==> src/rtl/seletor_coluna_pkg.sv <==
// Shared encodings and parameter helpers for the column selector.
package seletor_coluna_pkg;

    typedef enum logic [1:0] {
        S_IDLE     = 2'd0,
        S_DEBOUNCE = 2'd1,
        S_HOLD     = 2'd2
    } estado_t;

    typedef enum logic [1:0] {
        CMD_LEFT    = 2'd0,
        CMD_RIGHT   = 2'd1,
        CMD_CONFIRM = 2'd2
    } cmd_t;

    // One counter width serves both the debounce and the repeat timers.
    function automatic int cnt_width(input int deb_cycles, input int repeat_cycles);
        int maior;
        maior = (deb_cycles > repeat_cycles) ? deb_cycles : repeat_cycles;
        return $clog2(maior + 1);
    endfunction

    function automatic bit params_ok(input int num_cols, input int init_col,
                                     input int deb_cycles, input int repeat_cycles);
        return (num_cols >= 2) && (num_cols <= 8) &&
               (init_col >= 0) && (init_col < num_cols) &&
               (deb_cycles >= 2) && (repeat_cycles >= 1);
    endfunction

endpackage

==> src/rtl/sincronizador_botao.sv <==
// Two-flop synchronizer for one raw push-button; 2-cycle latency, no backpressure.
module sincronizador_botao (
    input  logic clk,
    input  logic reset,
    input  logic btn_i,
    output logic sync_o
);

    logic meta_q;
    logic sync_q;

    always_ff @(posedge clk) begin
        if (reset) begin
            meta_q <= 1'b0;
            sync_q <= 1'b0;
        end else begin
            meta_q <= btn_i;
            sync_q <= meta_q;
        end
    end

    assign sync_o = sync_q;

endmodule

==> src/rtl/modulo_seletor_coluna.sv <==
// Debounced left/right/confirm buttons drive a wrapping column cursor; pin-to-mdc is 2+DEB_CYCLES+1 cycles,
// no backpressure. SELETOR_AUTO_REPEAT_EN adds a held-button auto-repeat of left/right.
module modulo_seletor_coluna
    import seletor_coluna_pkg::*;
#(
    parameter int NUM_COLS      = 8,
    parameter int INIT_COL      = 0,
    parameter int DEB_CYCLES    = 50000,
    parameter int REPEAT_CYCLES = 250000
) (
    input  logic       clk,
    input  logic       reset,
    input  logic       enable,
    input  logic       btn_left,
    input  logic       btn_right,
    input  logic       btn_confirm,
    output logic [2:0] mdc,
    output logic       confirm,
    output logic       busy
);

    localparam int            CW       = cnt_width(DEB_CYCLES, REPEAT_CYCLES);
    localparam logic [CW-1:0] CNT_ONE  = {{(CW-1){1'b0}}, 1'b1};
    localparam logic [CW-1:0] CNT_MAX  = {CW{1'b1}};
    localparam logic [CW-1:0] DEB_LAST = CW'(DEB_CYCLES - 1);
    localparam logic [2:0]    LAST_COL = 3'(NUM_COLS - 1);
    localparam logic [2:0]    INIT_MDC = 3'(INIT_COL);

    if (!params_ok(NUM_COLS, INIT_COL, DEB_CYCLES, REPEAT_CYCLES)) begin : g_params_invalidos
        $error("modulo_seletor_coluna: illegal NUM_COLS/INIT_COL/DEB_CYCLES/REPEAT_CYCLES");
    end

    logic s_left;
    logic s_right;
    logic s_confirm;

    sincronizador_botao u_sinc_left (
        .clk    (clk),
        .reset  (reset),
        .btn_i  (btn_left),
        .sync_o (s_left)
    );

    sincronizador_botao u_sinc_right (
        .clk    (clk),
        .reset  (reset),
        .btn_i  (btn_right),
        .sync_o (s_right)
    );

    sincronizador_botao u_sinc_confirm (
        .clk    (clk),
        .reset  (reset),
        .btn_i  (btn_confirm),
        .sync_o (s_confirm)
    );

    estado_t       state_q;
    cmd_t          cmd_q;
    logic [CW-1:0] cnt_q;
    logic [2:0]    mdc_q;
    logic          confirm_q;
    logic          busy_q;

    logic          exactly_one;
    logic          any_btn;
    logic          s_cmd;
    cmd_t          cmd_sel;
    logic [CW-1:0] cnt_d;

    assign exactly_one = (s_left ^ s_right ^ s_confirm) & ~(s_left & s_right & s_confirm);
    assign any_btn     = s_left | s_right | s_confirm;
    assign cmd_sel     = s_left ? CMD_LEFT : (s_right ? CMD_RIGHT : CMD_CONFIRM);
    assign cnt_d       = (cnt_q == CNT_MAX) ? cnt_q : cnt_q + CNT_ONE;

    always_comb begin
        s_cmd = 1'b0;
        case (cmd_q)
            CMD_LEFT:    s_cmd = s_left;
            CMD_RIGHT:   s_cmd = s_right;
            CMD_CONFIRM: s_cmd = s_confirm;
            default:     s_cmd = 1'b0;
        endcase
    end

    // Wrap rules keep mdc inside 0..NUM_COLS-1; confirm leaves the cursor alone.
    function automatic logic [2:0] passo(input logic [2:0] col, input cmd_t cmd);
        if (cmd == CMD_LEFT)
            return (col == 3'd0) ? LAST_COL : col - 3'd1;
        else if (cmd == CMD_RIGHT)
            return (col == LAST_COL) ? 3'd0 : col + 3'd1;
        else
            return col;
    endfunction

`ifdef SELETOR_AUTO_REPEAT_EN
    localparam logic [CW-1:0] RPT_LAST = CW'(REPEAT_CYCLES - 1);
    logic [CW-1:0] rpt_q;
    logic [CW-1:0] rpt_d;
    assign rpt_d = (rpt_q == CNT_MAX) ? rpt_q : rpt_q + CNT_ONE;
`endif

    always_ff @(posedge clk) begin
        if (reset) begin
            state_q   <= S_IDLE;
            cmd_q     <= CMD_LEFT;
            cnt_q     <= '0;
            mdc_q     <= INIT_MDC;
            confirm_q <= 1'b0;
            busy_q    <= 1'b0;
`ifdef SELETOR_AUTO_REPEAT_EN
            rpt_q     <= '0;
`endif
        end else begin
            confirm_q <= 1'b0;
            if (!enable) begin
                state_q <= S_IDLE;
                cnt_q   <= '0;
                busy_q  <= 1'b0;
`ifdef SELETOR_AUTO_REPEAT_EN
                rpt_q   <= '0;
`endif
            end else begin
                case (state_q)
                    S_IDLE: begin
                        if (exactly_one) begin
                            cmd_q   <= cmd_sel;
                            cnt_q   <= '0;
                            state_q <= S_DEBOUNCE;
                            busy_q  <= 1'b1;
                        end
                    end
                    S_DEBOUNCE: begin
                        if (!s_cmd) begin
                            state_q <= S_IDLE;
                            cnt_q   <= '0;
                            busy_q  <= 1'b0;
                        end else if (cnt_q == DEB_LAST) begin
                            mdc_q     <= passo(mdc_q, cmd_q);
                            confirm_q <= (cmd_q == CMD_CONFIRM);
                            cnt_q     <= '0;
                            state_q   <= S_HOLD;
`ifdef SELETOR_AUTO_REPEAT_EN
                            rpt_q     <= '0;
`endif
                        end else begin
                            cnt_q <= cnt_d;
                        end
                    end
                    S_HOLD: begin
                        // Release must be seen on every button, not just the one that was accepted.
                        if (any_btn) begin
                            cnt_q <= '0;
                        end else if (cnt_q == DEB_LAST) begin
                            state_q <= S_IDLE;
                            cnt_q   <= '0;
                            busy_q  <= 1'b0;
                        end else begin
                            cnt_q <= cnt_d;
                        end
`ifdef SELETOR_AUTO_REPEAT_EN
                        if (s_cmd && (cmd_q != CMD_CONFIRM)) begin
                            if (rpt_q == RPT_LAST) begin
                                mdc_q <= passo(mdc_q, cmd_q);
                                rpt_q <= '0;
                            end else begin
                                rpt_q <= rpt_d;
                            end
                        end else begin
                            rpt_q <= '0;
                        end
`endif
                    end
                    default: begin
                        state_q <= S_IDLE;
                        cnt_q   <= '0;
                        busy_q  <= 1'b0;
                    end
                endcase
            end
        end
    end

    assign mdc     = mdc_q;
    assign confirm = confirm_q;
    assign busy    = busy_q;

endmodule

==> config.mk <==
export PLATFORM = asap7
export DESIGN_NAME = modulo_seletor_coluna
export DESIGN_NICKNAME = d
export VERILOG_FILES = /design/src/rtl/seletor_coluna_pkg.sv /design/src/rtl/sincronizador_botao.sv /design/src/rtl/modulo_seletor_coluna.sv
export SDC_FILE = /design/constraint.sdc
export NUM_CORES = 1
export LEC_CHECK = 0
export BUFFER_PORTS_ARGS = -buffer_cell BUFx2_ASAP7_75t_R
export CORE_ASPECT_RATIO = 0.6
export CORE_MARGIN = 3
export CORE_UTILIZATION = 61
export CORNER = BC
export CTS_CLUSTER_SIZE = 20
export DETAILED_ROUTE_END_ITERATION = 16
export PLACE_DENSITY_LB_ADDON = 0.08
export SETUP_SLACK_MARGIN = 15.0
export SLEW_MARGIN = 5
export SYNTH_ARGS = -nofsm -noshare
export SYNTH_HDL_FRONTEND = slang
export SYNTH_SLANG_ARGS = --single-unit
==> constraint.sdc <==
# times in ps, capacitances in fF
create_clock -name clk -period 279 [get_ports clk]
set_input_delay 41.85 -clock clk [delete_from_list [all_inputs] [get_ports clk]]
set_output_delay 41.85 -clock clk [all_outputs]
set_load 0.5 [all_outputs]
==> results.yml, run 1 <==
layout:
  antenna_cells: 0
  syn_to_final_growth_pct: 6.20
  drive_gt1_share_pct: 34.9
  layout.nets: 257
  design_area_um2: 33.5
  fin_cells: 290
min_path:
  whs_path_depth: 2
  hold_start: "reset"
  hold_path.class: "input port to flop"
  hold_end: "u_sinc_right.sync_o$_SDFF_PP0_"
floorplanning:
  core_area_um2: 47.4
  num_rows: 19
  die-area_um2: 177
  io_pins: 11
  fp.dieH_um: 11.6
  initial_utilization_pct: 66.5
  die_w_um: 15.3
route:
  totalWireLength_um: 652
  antenna_left: 0
  drc_errors: 0
  wl_m3_um: 260
  vias: 2364
  drt_iter0_markers: 43
  first_pass_iters: 4
  m2Wirelength_um: 266
  wl_m4_um: 116
  via_per_inst: 8.15
  wl_per_cell_um: 2.25
worst_setup_path:
  rr_endpoint: "cnt_q[12]$_SDFFE_PP0P_"
  r2r_start: "cnt_q[0]$_SDFFE_PP0P_"
  rr_worst_depth: 5
  crit_required_ps: 318
  r2r_setup_slack_ps: 31
  slowest_delay_ps: 51
  cp_data_arrival_time_ps: 287
  cp_cell_sequence: "OR4x1 -> INVx1 -> AND4x2 -> OAI21x1 -> OA211x2"
  end_kind: "flop"
  start_kind: "flop"
  critPathBufInv: 1
  path_max_fanout: 18
  slowest_stage: "DFFHQNx1"
  cp_top_family: "simple AND/OR/NAND/NOR gates"
  crit_type: "flop to flop"
placed_design:
  postPlaceCellArea_um2: 32.2
  io_buffers: 10
  dp_hpwl_um: 490
  place_inst: 282
  place.gp.congestion: 0.581
global_routing:
  grtUsagem4_pct: 2.24
  use_m3_pct: 6.85
  grt_max_degree: 22
  grt_pass1_vias: 2059
  grt_usage_pct: 4.36
  globalRouteOverflowTotal: 0
  gr-usage-m2_pct: 11.7
  gr-max-usage-layer: "M2"
  grt_pass1_wl_um: 1020
timing:
  worst_hold_slack_ps: 10.1
  setup_viol: 0
  tightest_slew_ps: 93.9
  skew_ps: 3.78
  finalHoldViolations: 0
  max-slew-margin-rel_pct: 70.7
  final.setup.tns_ps: 0
  rsz0062_at_grt: "no"
  max_clock_freq_ghz: 4.03
  slew_viol_final: 0
  fin_crit_sh_pct: 88.8
  layout_min_cycle_time_ps: 248
yosys:
  async_flop_share_pct: 0
  synth_cell_types: 33
  synth_seq_cells: 33
  netlist_instances: 245
  yosys_warnings: 1
  synth_xor_xnor_area_share_pct: 0.509
  synth_comb_area_leader: "simple AND/OR/NAND/NOR gates"
  netlist_area_um2: 31.5
  syn_nets: 251
  yosys.area_share.simple_pct: 42.2
  synth_fa_ha_area_share_pct: 0
  synth-compound-area-share_pct: 18.3
  syn_avg_cell_area_um2: 0.129
  synth_flop_cell: "DFFHQNx1"
  seq_area_frac_synth_pct: 30.5
status:
  outcome: "finished, final reports clean"
pwr:
  vdd_drop_max_mv: 4.05
  p_leak_nw: 21.3
  powerDensity_mw_per_mm2: 12600
clocking:
  clk_latency_ps: 39
  cts_max_level: 2
  cts_resized: 0
  clk_pin_slew_worst_paths_ps: 26
  cts_buffer_depth: 2
  cts_tree: "built"
  ctsHoldBuffers: 0
  clock_sink_count: 33
  cts_root_buf: "BUFx2"
  cts_setup_buffers: 0
  cts_buffers: 5
flow_run:
  cap_violations: 0
-- Yosys cell counts, drive strengths merged (6+ instances only) --
cell type   n  area share (%)
NOR3        6             3.5
OAI21       7             2.6
AND4       26             9.2
OR2         7             1.9
AO21       11             3.1
INV        27             3.9
AO31        7             5.2
OR3        15             4.2
AND3       12             3.3
NAND2      11             3.1
OR4        12             3.9
NOR2       10             3.0
OR5         6             2.2
BUF        14             4.5
DFFHQN     33              31
AND2       15             4.3
OA211       9             3.3
-- state kept, by name, indices dropped and copies added (netlist names) --
name and count:
cnt_q 18, cmd_q 2, confirm 1, u_sinc_left.meta_q 1
u_sinc_right.meta_q 1, u_sinc_confirm.sync_o 1, u_sinc_left.sync_o 1, state_q 2
u_sinc_confirm.meta_q 1, mdc 3, busy 1, u_sinc_right.sync_o 1
-- cells by family after synthesis --
kind of cell,Yosys count
compound gates,43
xor+xnor,1
buf+inv,41
flops,33
simple gates,127
-- layout by cell type (no fill, tap or decap), types with 2 or more instances in the layout --
cell	netlist	final
NOR2x1	9	9
AND3x1	12	12
OR2x2	7	7
OR5x1	6	6
AND4x1	9	9
AND4x2	17	17
INVx1	26	26
AND5x1	3	3
AO21x1	11	11
OR4x1	12	12
NAND2x1	11	11
OA211x2	9	9
OA31x2	2	2
OA21x2	4	4
AO31x2	7	7
BUFx12	0	2
AND2x2	14	14
BUFx3	2	3
NAND3x1	3	3
OAI21x1	7	7
AOI211x1	2	2
OR3x1	14	14
BUFx2	7	15
NOR3x1	5	5
DFFHQNx1	33	33
-- worst max path at each step --
stage,start,to,depth (start not counted)
finish,cnt_q[0]$_SDFFE_PP0P_,cnt_q[12]$_SDFFE_PP0P_,5
global route,cnt_q[0]$_SDFFE_PP0P_,cnt_q[12]$_SDFFE_PP0P_,5
CTS,cnt_q[0]$_SDFFE_PP0P_,cnt_q[12]$_SDFFE_PP0P_,5
detailed placement,cnt_q[0]$_SDFFE_PP0P_,cnt_q[12]$_SDFFE_PP0P_,5
global placement,cnt_q[0]$_SDFFE_PP0P_,cnt_q[12]$_SDFFE_PP0P_,5
floorplan,u_sinc_left.sync_o$_SDFF_PP0_,cnt_q[10]$_SDFFE_PP0P_,7
-- stage by stage --
| stage | worst slack [ps] | utilization, % | power [mW] |
|---|---|---|---|
| floorplan | 66.8 | - | 0.237 |
| global placement | 38.8 | 68.0 | 0.239 |
| detailed placement | 32.1 | 68.0 | 0.239 |
| CTS | 37.7 | 70.6 | 0.420 |
| global route | 26.1 | 70.6 | 0.428 |
| finish | 31.2 | 70.6 | 0.421 |
-- where the power goes --
group,leakage (nW),total [mW],internal (mW),switching [mW]
clock,1.13,0.189,0.120,0.0685
combinational,14.7,0.0478,0.0179,0.0298
sequential,5.42,0.185,0.180,0.00440
-- worst reg2reg max path: stages, from the launching register on --
cell and delay [ps]:
DFFHQNx1 51, OR4x1 50, INVx1 23, AND4x2 37
OAI21x1 34, OA211x2 54
-- cell type report --
cell class              instances  area, um2
multi-input cells             171       19.2
fillers                       264       13.9
flip-flops and latches         33       9.62
clock buffers                   8       1.27
inverters                      27       1.24
well taps                      38       1.11
repair buffers                 13      0.991
-- routing by layer --
| metal | part of all wire (%) | vias to the layer above |
|---|---|---|
| M1 | - | 909 |
| M2 | 41 | 1235 |
| M3 | 40 | 206 |
| M4 | 18 | 14 |
| M5 | 1.4 | 0 |
| M6 | 0 | 0 |
| M7 | 0 | - |
No activity file was read; power rests on OpenSTA's default activity.
==> inputs of run 2 (changes only) <==
--- a/config.mk
+++ b/config.mk
@@ -6,7 +6,6 @@
 export NUM_CORES = 1
 export LEC_CHECK = 0
 export BUFFER_PORTS_ARGS = -buffer_cell BUFx2_ASAP7_75t_R
-export CORE_ASPECT_RATIO = 0.6
 export CORE_MARGIN = 3
 export CORE_UTILIZATION = 61
 export CORNER = BC
@@ -14,6 +13,7 @@
 export DETAILED_ROUTE_END_ITERATION = 16
 export PLACE_DENSITY_LB_ADDON = 0.08
 export SETUP_SLACK_MARGIN = 15.0
+export SKIP_LAST_GASP = 1
 export SLEW_MARGIN = 5
 export SYNTH_ARGS = -nofsm -noshare
 export SYNTH_HDL_FRONTEND = slang
==> results.yml, run 2 (same netlist as run 1, synthesis figures left out) <==
worst_setup_path:
  crit_required_ps: 310
  path_max_fanout: 18
  end_kind: "flop"
  crit_type: "flop to flop"
  cp_data_arrival_time_ps: 270
  start_kind: "flop"
pwr:
  vdd_drop_max_mv: 2.91
  p_leak_nw: 20.8
  powerDensity_mw_per_mm2: 11400
  p_total_mw: 0.381
floorplanning:
  num_rows: 25
  die_w_um: 13.2
  fp.dieH_um: 13.2
  core_area_um2: 48.1
  io_pins: 11
  die-area_um2: 174
  initial_utilization_pct: 65.5
route:
  drc_errors: 0
  vias: 2281
  antenna_left: 0
  first_pass_iters: 4
  wl_m3_um: 265
  drt_iter0_markers: 96
  via_per_inst: 7.58
  m2Wirelength_um: 250
  totalWireLength_um: 574
  wl_per_cell_um: 1.91
  wl_m4_um: 53
placed_design:
  postPlaceCellArea_um2: 32.5
  io_buffers: 10
  place.gp.congestion: 0.539
  place_inst: 293
  dp_hpwl_um: 430
layout:
  layout_common_cells: "DFFHQNx1, INVx1, AND4x2"
  final_common_cell: "DFFHQNx1"
  design_area_um2: 33.4
  drive_gt1_share_pct: 34.7
  syn_to_final_growth_pct: 6.11
  largest_reg_flops: 18
  antenna_cells: 0
  fin_cells: 301
  nFillCells: 286
  layout.nets: 256
  regMostFlops: "cnt_q"
clocking:
  cts_tree: "built"
  cts_buffers: 5
  cts_buffer_depth: 2
  cts_max_level: 2
  cts_root_buf: "BUFx2"
  clk_pin_slew_worst_paths_ps: 29
  clock_sink_count: 33
  cts_resized: 0
  clk_latency_ps: 40
  cts_setup_buffers: 0
  ctsHoldBuffers: 0
timing:
  max_clock_freq_ghz: 4.18
  rsz0062_at_grt: "no"
  layout_min_cycle_time_ps: 239
  finalHoldViolations: 0
  final.setup.tns_ps: 0
  fin_crit_sh_pct: 85.8
  slew_viol_final: 0
  skew_ps: 4.63
  worst_hold_slack_ps: 7.88
  tightest_slew_ps: 91.3
  setup_viol: 0
  max-slew-margin-rel_pct: 71.5
min_path:
  hold_path.class: "input port to flop"
global_routing:
  grt_pass1_wl_um: 949
  grt_max_degree: 22
  grt_usage_pct: 4.01
  grt_pass1_vias: 2074
  globalRouteOverflowTotal: 0
status:
  outcome: "finished, final reports clean"
flow_run:
  cap_violations: 0
-- run 2: cell types whose count changed in the layout (fill, tap and decap cells not counted) --
cell and change:
BUFx12 -2, BUFx3 -1, INVx3 +1, INVx5 +1
-- run 2: final timing paths --
kind                                    startpoint                                to  slack, ps  depth (start not counted)
hold / removal                               reset     u_sinc_left.sync_o$_SDFF_PP0_          8                          2
setup / recovery             cmd_q[1]$_SDFFE_PP0P_            cnt_q[10]$_SDFFE_PP0P_         40                          5
setup reg to reg             cmd_q[1]$_SDFFE_PP0P_            cnt_q[10]$_SDFFE_PP0P_         40                          5
hold reg to reg   u_sinc_confirm.meta_q$_SDFF_PP0_  u_sinc_confirm.sync_o$_SDFF_PP0_         34                          1
-- run 2: critical path: stages (launching register included) --
cell,delay (ps)
DFFHQNx1,73
INVx5,10
OR5x1,35
OA211x2,28
OAI21x1,42
AND4x2,37
-- run 2: final cells by class --
class                   count  area (um2)  area share [%]
multi-input cells         171        19.2            57.5
repair buffers             12       0.904            2.70
flip-flops and latches     33        9.62            28.8
clock inverters             2       0.175           0.523
inverters                  27        1.24            3.71
well taps                  50        1.46            4.36
clock buffers               6       0.802            2.40
-- run 2: power breakdown --
part / total [mW] / internal (mW) / switching (mW)
Sequential: 0.185 / 0.180 / 0.00513
Combinational: 0.0462 / 0.0175 / 0.0286
Clock: 0.149 / 0.0770 / 0.0719
Total: 0.381 / 0.275 / 0.106
-- run 2: metrics by stage --
step / setup slack (ps) / util (%)
floorplan: 66.8 / -
global route: 31.5 / 69.5
CTS: 42.0 / 69.5
detailed placement: 43.3 / 67.5
finish: 39.7 / 69.5
global placement: 44.9 / 67.5
-- run 2: metal layers --
metal	part of all wire, %	track usage [%]
M2	44	9.60
M3	46	7.53
M4	9.2	1.61
M5	0.70	0.614
M6	0	0
M7	0	0
==> inputs of run 3 (changes only) <==
--- a/config.mk
+++ b/config.mk
@@ -6,13 +6,16 @@
 export NUM_CORES = 1
 export LEC_CHECK = 0
 export BUFFER_PORTS_ARGS = -buffer_cell BUFx2_ASAP7_75t_R
+export CORE_ASPECT_RATIO = 0.9
 export CORE_MARGIN = 3
 export CORE_UTILIZATION = 61
 export CORNER = BC
 export CTS_CLUSTER_SIZE = 20
 export DETAILED_ROUTE_END_ITERATION = 16
+export MAX_ROUTING_LAYER = M5
 export PLACE_DENSITY_LB_ADDON = 0.08
 export SETUP_SLACK_MARGIN = 15.0
+export SKIP_CTS_REPAIR_TIMING = 1
 export SKIP_LAST_GASP = 1
 export SLEW_MARGIN = 5
 export SYNTH_ARGS = -nofsm -noshare
==> results.yml, run 3 (same netlist as run 1, synthesis figures left out) <==
route:
  wl_per_cell_um: 1.92
  first_pass_iters: 3
  antenna_left: 0
  drc_errors: 0
  totalWireLength_um: 572
  vias: 2223
  via_per_inst: 7.46
  drt_iter0_markers: 82
worst_setup_path:
  path_max_fanout: 18
  start_kind: "flop"
  cp_top_family: "simple AND/OR/NAND/NOR gates"
  cp_cell_sequence: "OR4x1 -> INVx1 -> AND4x2 -> OAI21x1 -> OA211x2"
  critPathCapture: "cnt_q[12]$_SDFFE_PP0P_"
  cp_num_cells: 5
  r2r_setup_slack_ps: 34
  crit_required_ps: 318
  slowest_stage: "DFFHQNx1"
  rr_worst_depth: 5
  startpoint: "cnt_q[0]$_SDFFE_PP0P_"
  cp_data_arrival_time_ps: 284
  end_kind: "flop"
  r2r_start: "cnt_q[0]$_SDFFE_PP0P_"
  rr_endpoint: "cnt_q[12]$_SDFFE_PP0P_"
  critPathBufInv: 1
  crit_type: "flop to flop"
  slowest_delay_ps: 51
timing:
  fin_crit_sh_pct: 87.9
  tightest_slew_ps: 93.6
  worst_hold_slack_ps: 7.57
  final.setup.tns_ps: 0
  setup_viol: 0
  skew_ps: 4.08
  layout_min_cycle_time_ps: 245
  slew_viol_final: 0
  max-slew-margin-rel_pct: 70.7
  finalHoldViolations: 0
  rsz0062_at_grt: "no"
  max_clock_freq_ghz: 4.08
clocking:
  cts_buffer_depth: 2
  clk_latency_ps: 41
  cts_buffers: 5
  clk_pin_slew_worst_paths_ps: 29
  cts_root_buf: "BUFx2"
  cts_max_level: 2
  cts_tree: "built"
  clock_sink_count: 33
layout:
  post-route-util_pct: 68.4
  final_common_cell: "DFFHQNx1"
  nFillCells: 266
  drive_gt1_share_pct: 34.4
  regMostFlops: "cnt_q"
  syn_to_final_growth_pct: 5.65
  layout_common_cells: "DFFHQNx1, INVx1, AND4x2"
  design_area_um2: 33.3
  layout.nets: 255
  antenna_cells: 0
  largest_reg_flops: 18
floorplanning:
  die-area_um2: 174
  core_area_um2: 48.6
  num_rows: 24
  fp.dieH_um: 12.8
  io_pins: 11
  die_w_um: 13.6
  initial_utilization_pct: 64.8
global_routing:
  grt_pass1_vias: 1974
  grt_max_degree: 22
  globalRouteOverflowTotal: 0
  grt_usage_pct: 5.30
  grt_pass1_wl_um: 931
pwr:
  p_leak_nw: 20.6
  powerDensity_mw_per_mm2: 11500
  vdd_drop_max_mv: 2.64
placed_design:
  io_buffers: 10
  place.gp.congestion: 0.606
  dp_hpwl_um: 434
  postPlaceCellArea_um2: 32.3
min_path:
  hold_path.class: "input port to flop"
status:
  outcome: "finished, final reports clean"
flow_run:
  cap_violations: 0
==> run 3: changes by cell type in the layout (fill, tap and decap cells not counted) <==
cell,delta
BUFx3,-1
==> run 3: power breakdown <==
group	internal, mW	switching, mW	total (mW)
sequential	0.180	0.00433	0.185
combinational	0.0179	0.0291	0.0471
clock	0.0770	0.0727	0.150
==> run 3: how the worst min path moves through the flow <==
| stage | startpoint | end | cells after the start |
|---|---|---|---|
| detailed placement | u_sinc_left.meta_q$_SDFF_PP0_ | u_sinc_left.sync_o$_SDFF_PP0_ | 1 |
| floorplan | u_sinc_confirm.meta_q$_SDFF_PP0_ | u_sinc_confirm.sync_o$_SDFF_PP0_ | 1 |
| CTS | reset | u_sinc_right.sync_o$_SDFF_PP0_ | 2 |
| global route | reset | u_sinc_right.sync_o$_SDFF_PP0_ | 2 |
| global placement | u_sinc_left.meta_q$_SDFF_PP0_ | u_sinc_left.sync_o$_SDFF_PP0_ | 1 |
| finish | reset | u_sinc_right.sync_o$_SDFF_PP0_ | 2 |
==> run 3: final cells by class <==
| cell class | instances | area, um2 | share of cell area, % |
|---|---|---|---|
| Inverter | 27 | 1.24 | 3.72 |
| Sequential cell | 33 | 9.62 | 28.9 |
| Timing Repair Buffer | 11 | 0.816 | 2.45 |
| Clock inverter | 2 | 0.175 | 0.526 |
| Tap cell | 48 | 1.40 | 4.20 |
| Multi-Input combinational cell | 171 | 19.2 | 57.8 |
| Clock buffer | 6 | 0.802 | 2.41 |
==> run 3: per-stage QoR <==
stage | power (mW) | setup slack [ps] | cells
after detailed placement | 0.239 | 33.5 | 290
after CTS | 0.382 | 36.0 | 298
final | 0.381 | 33.8 | 298
after global placement | 0.238 | 37.4 | 290
after floorplan | 0.237 | 66.8 | 245
after global routing | 0.390 | 25.2 | 298
==> run 3: metal layers <==
layer  wire length, um  global-route usage [%]  vias to the layer above
M3                 262                    7.14                      127
M2                 231                    9.78                     1175
M7                   0                       -                        -
M5                  11                    1.16                        0
M4                  67                    1.80                       16
M6                   0                       -                        0
M1                   -                       -                      905
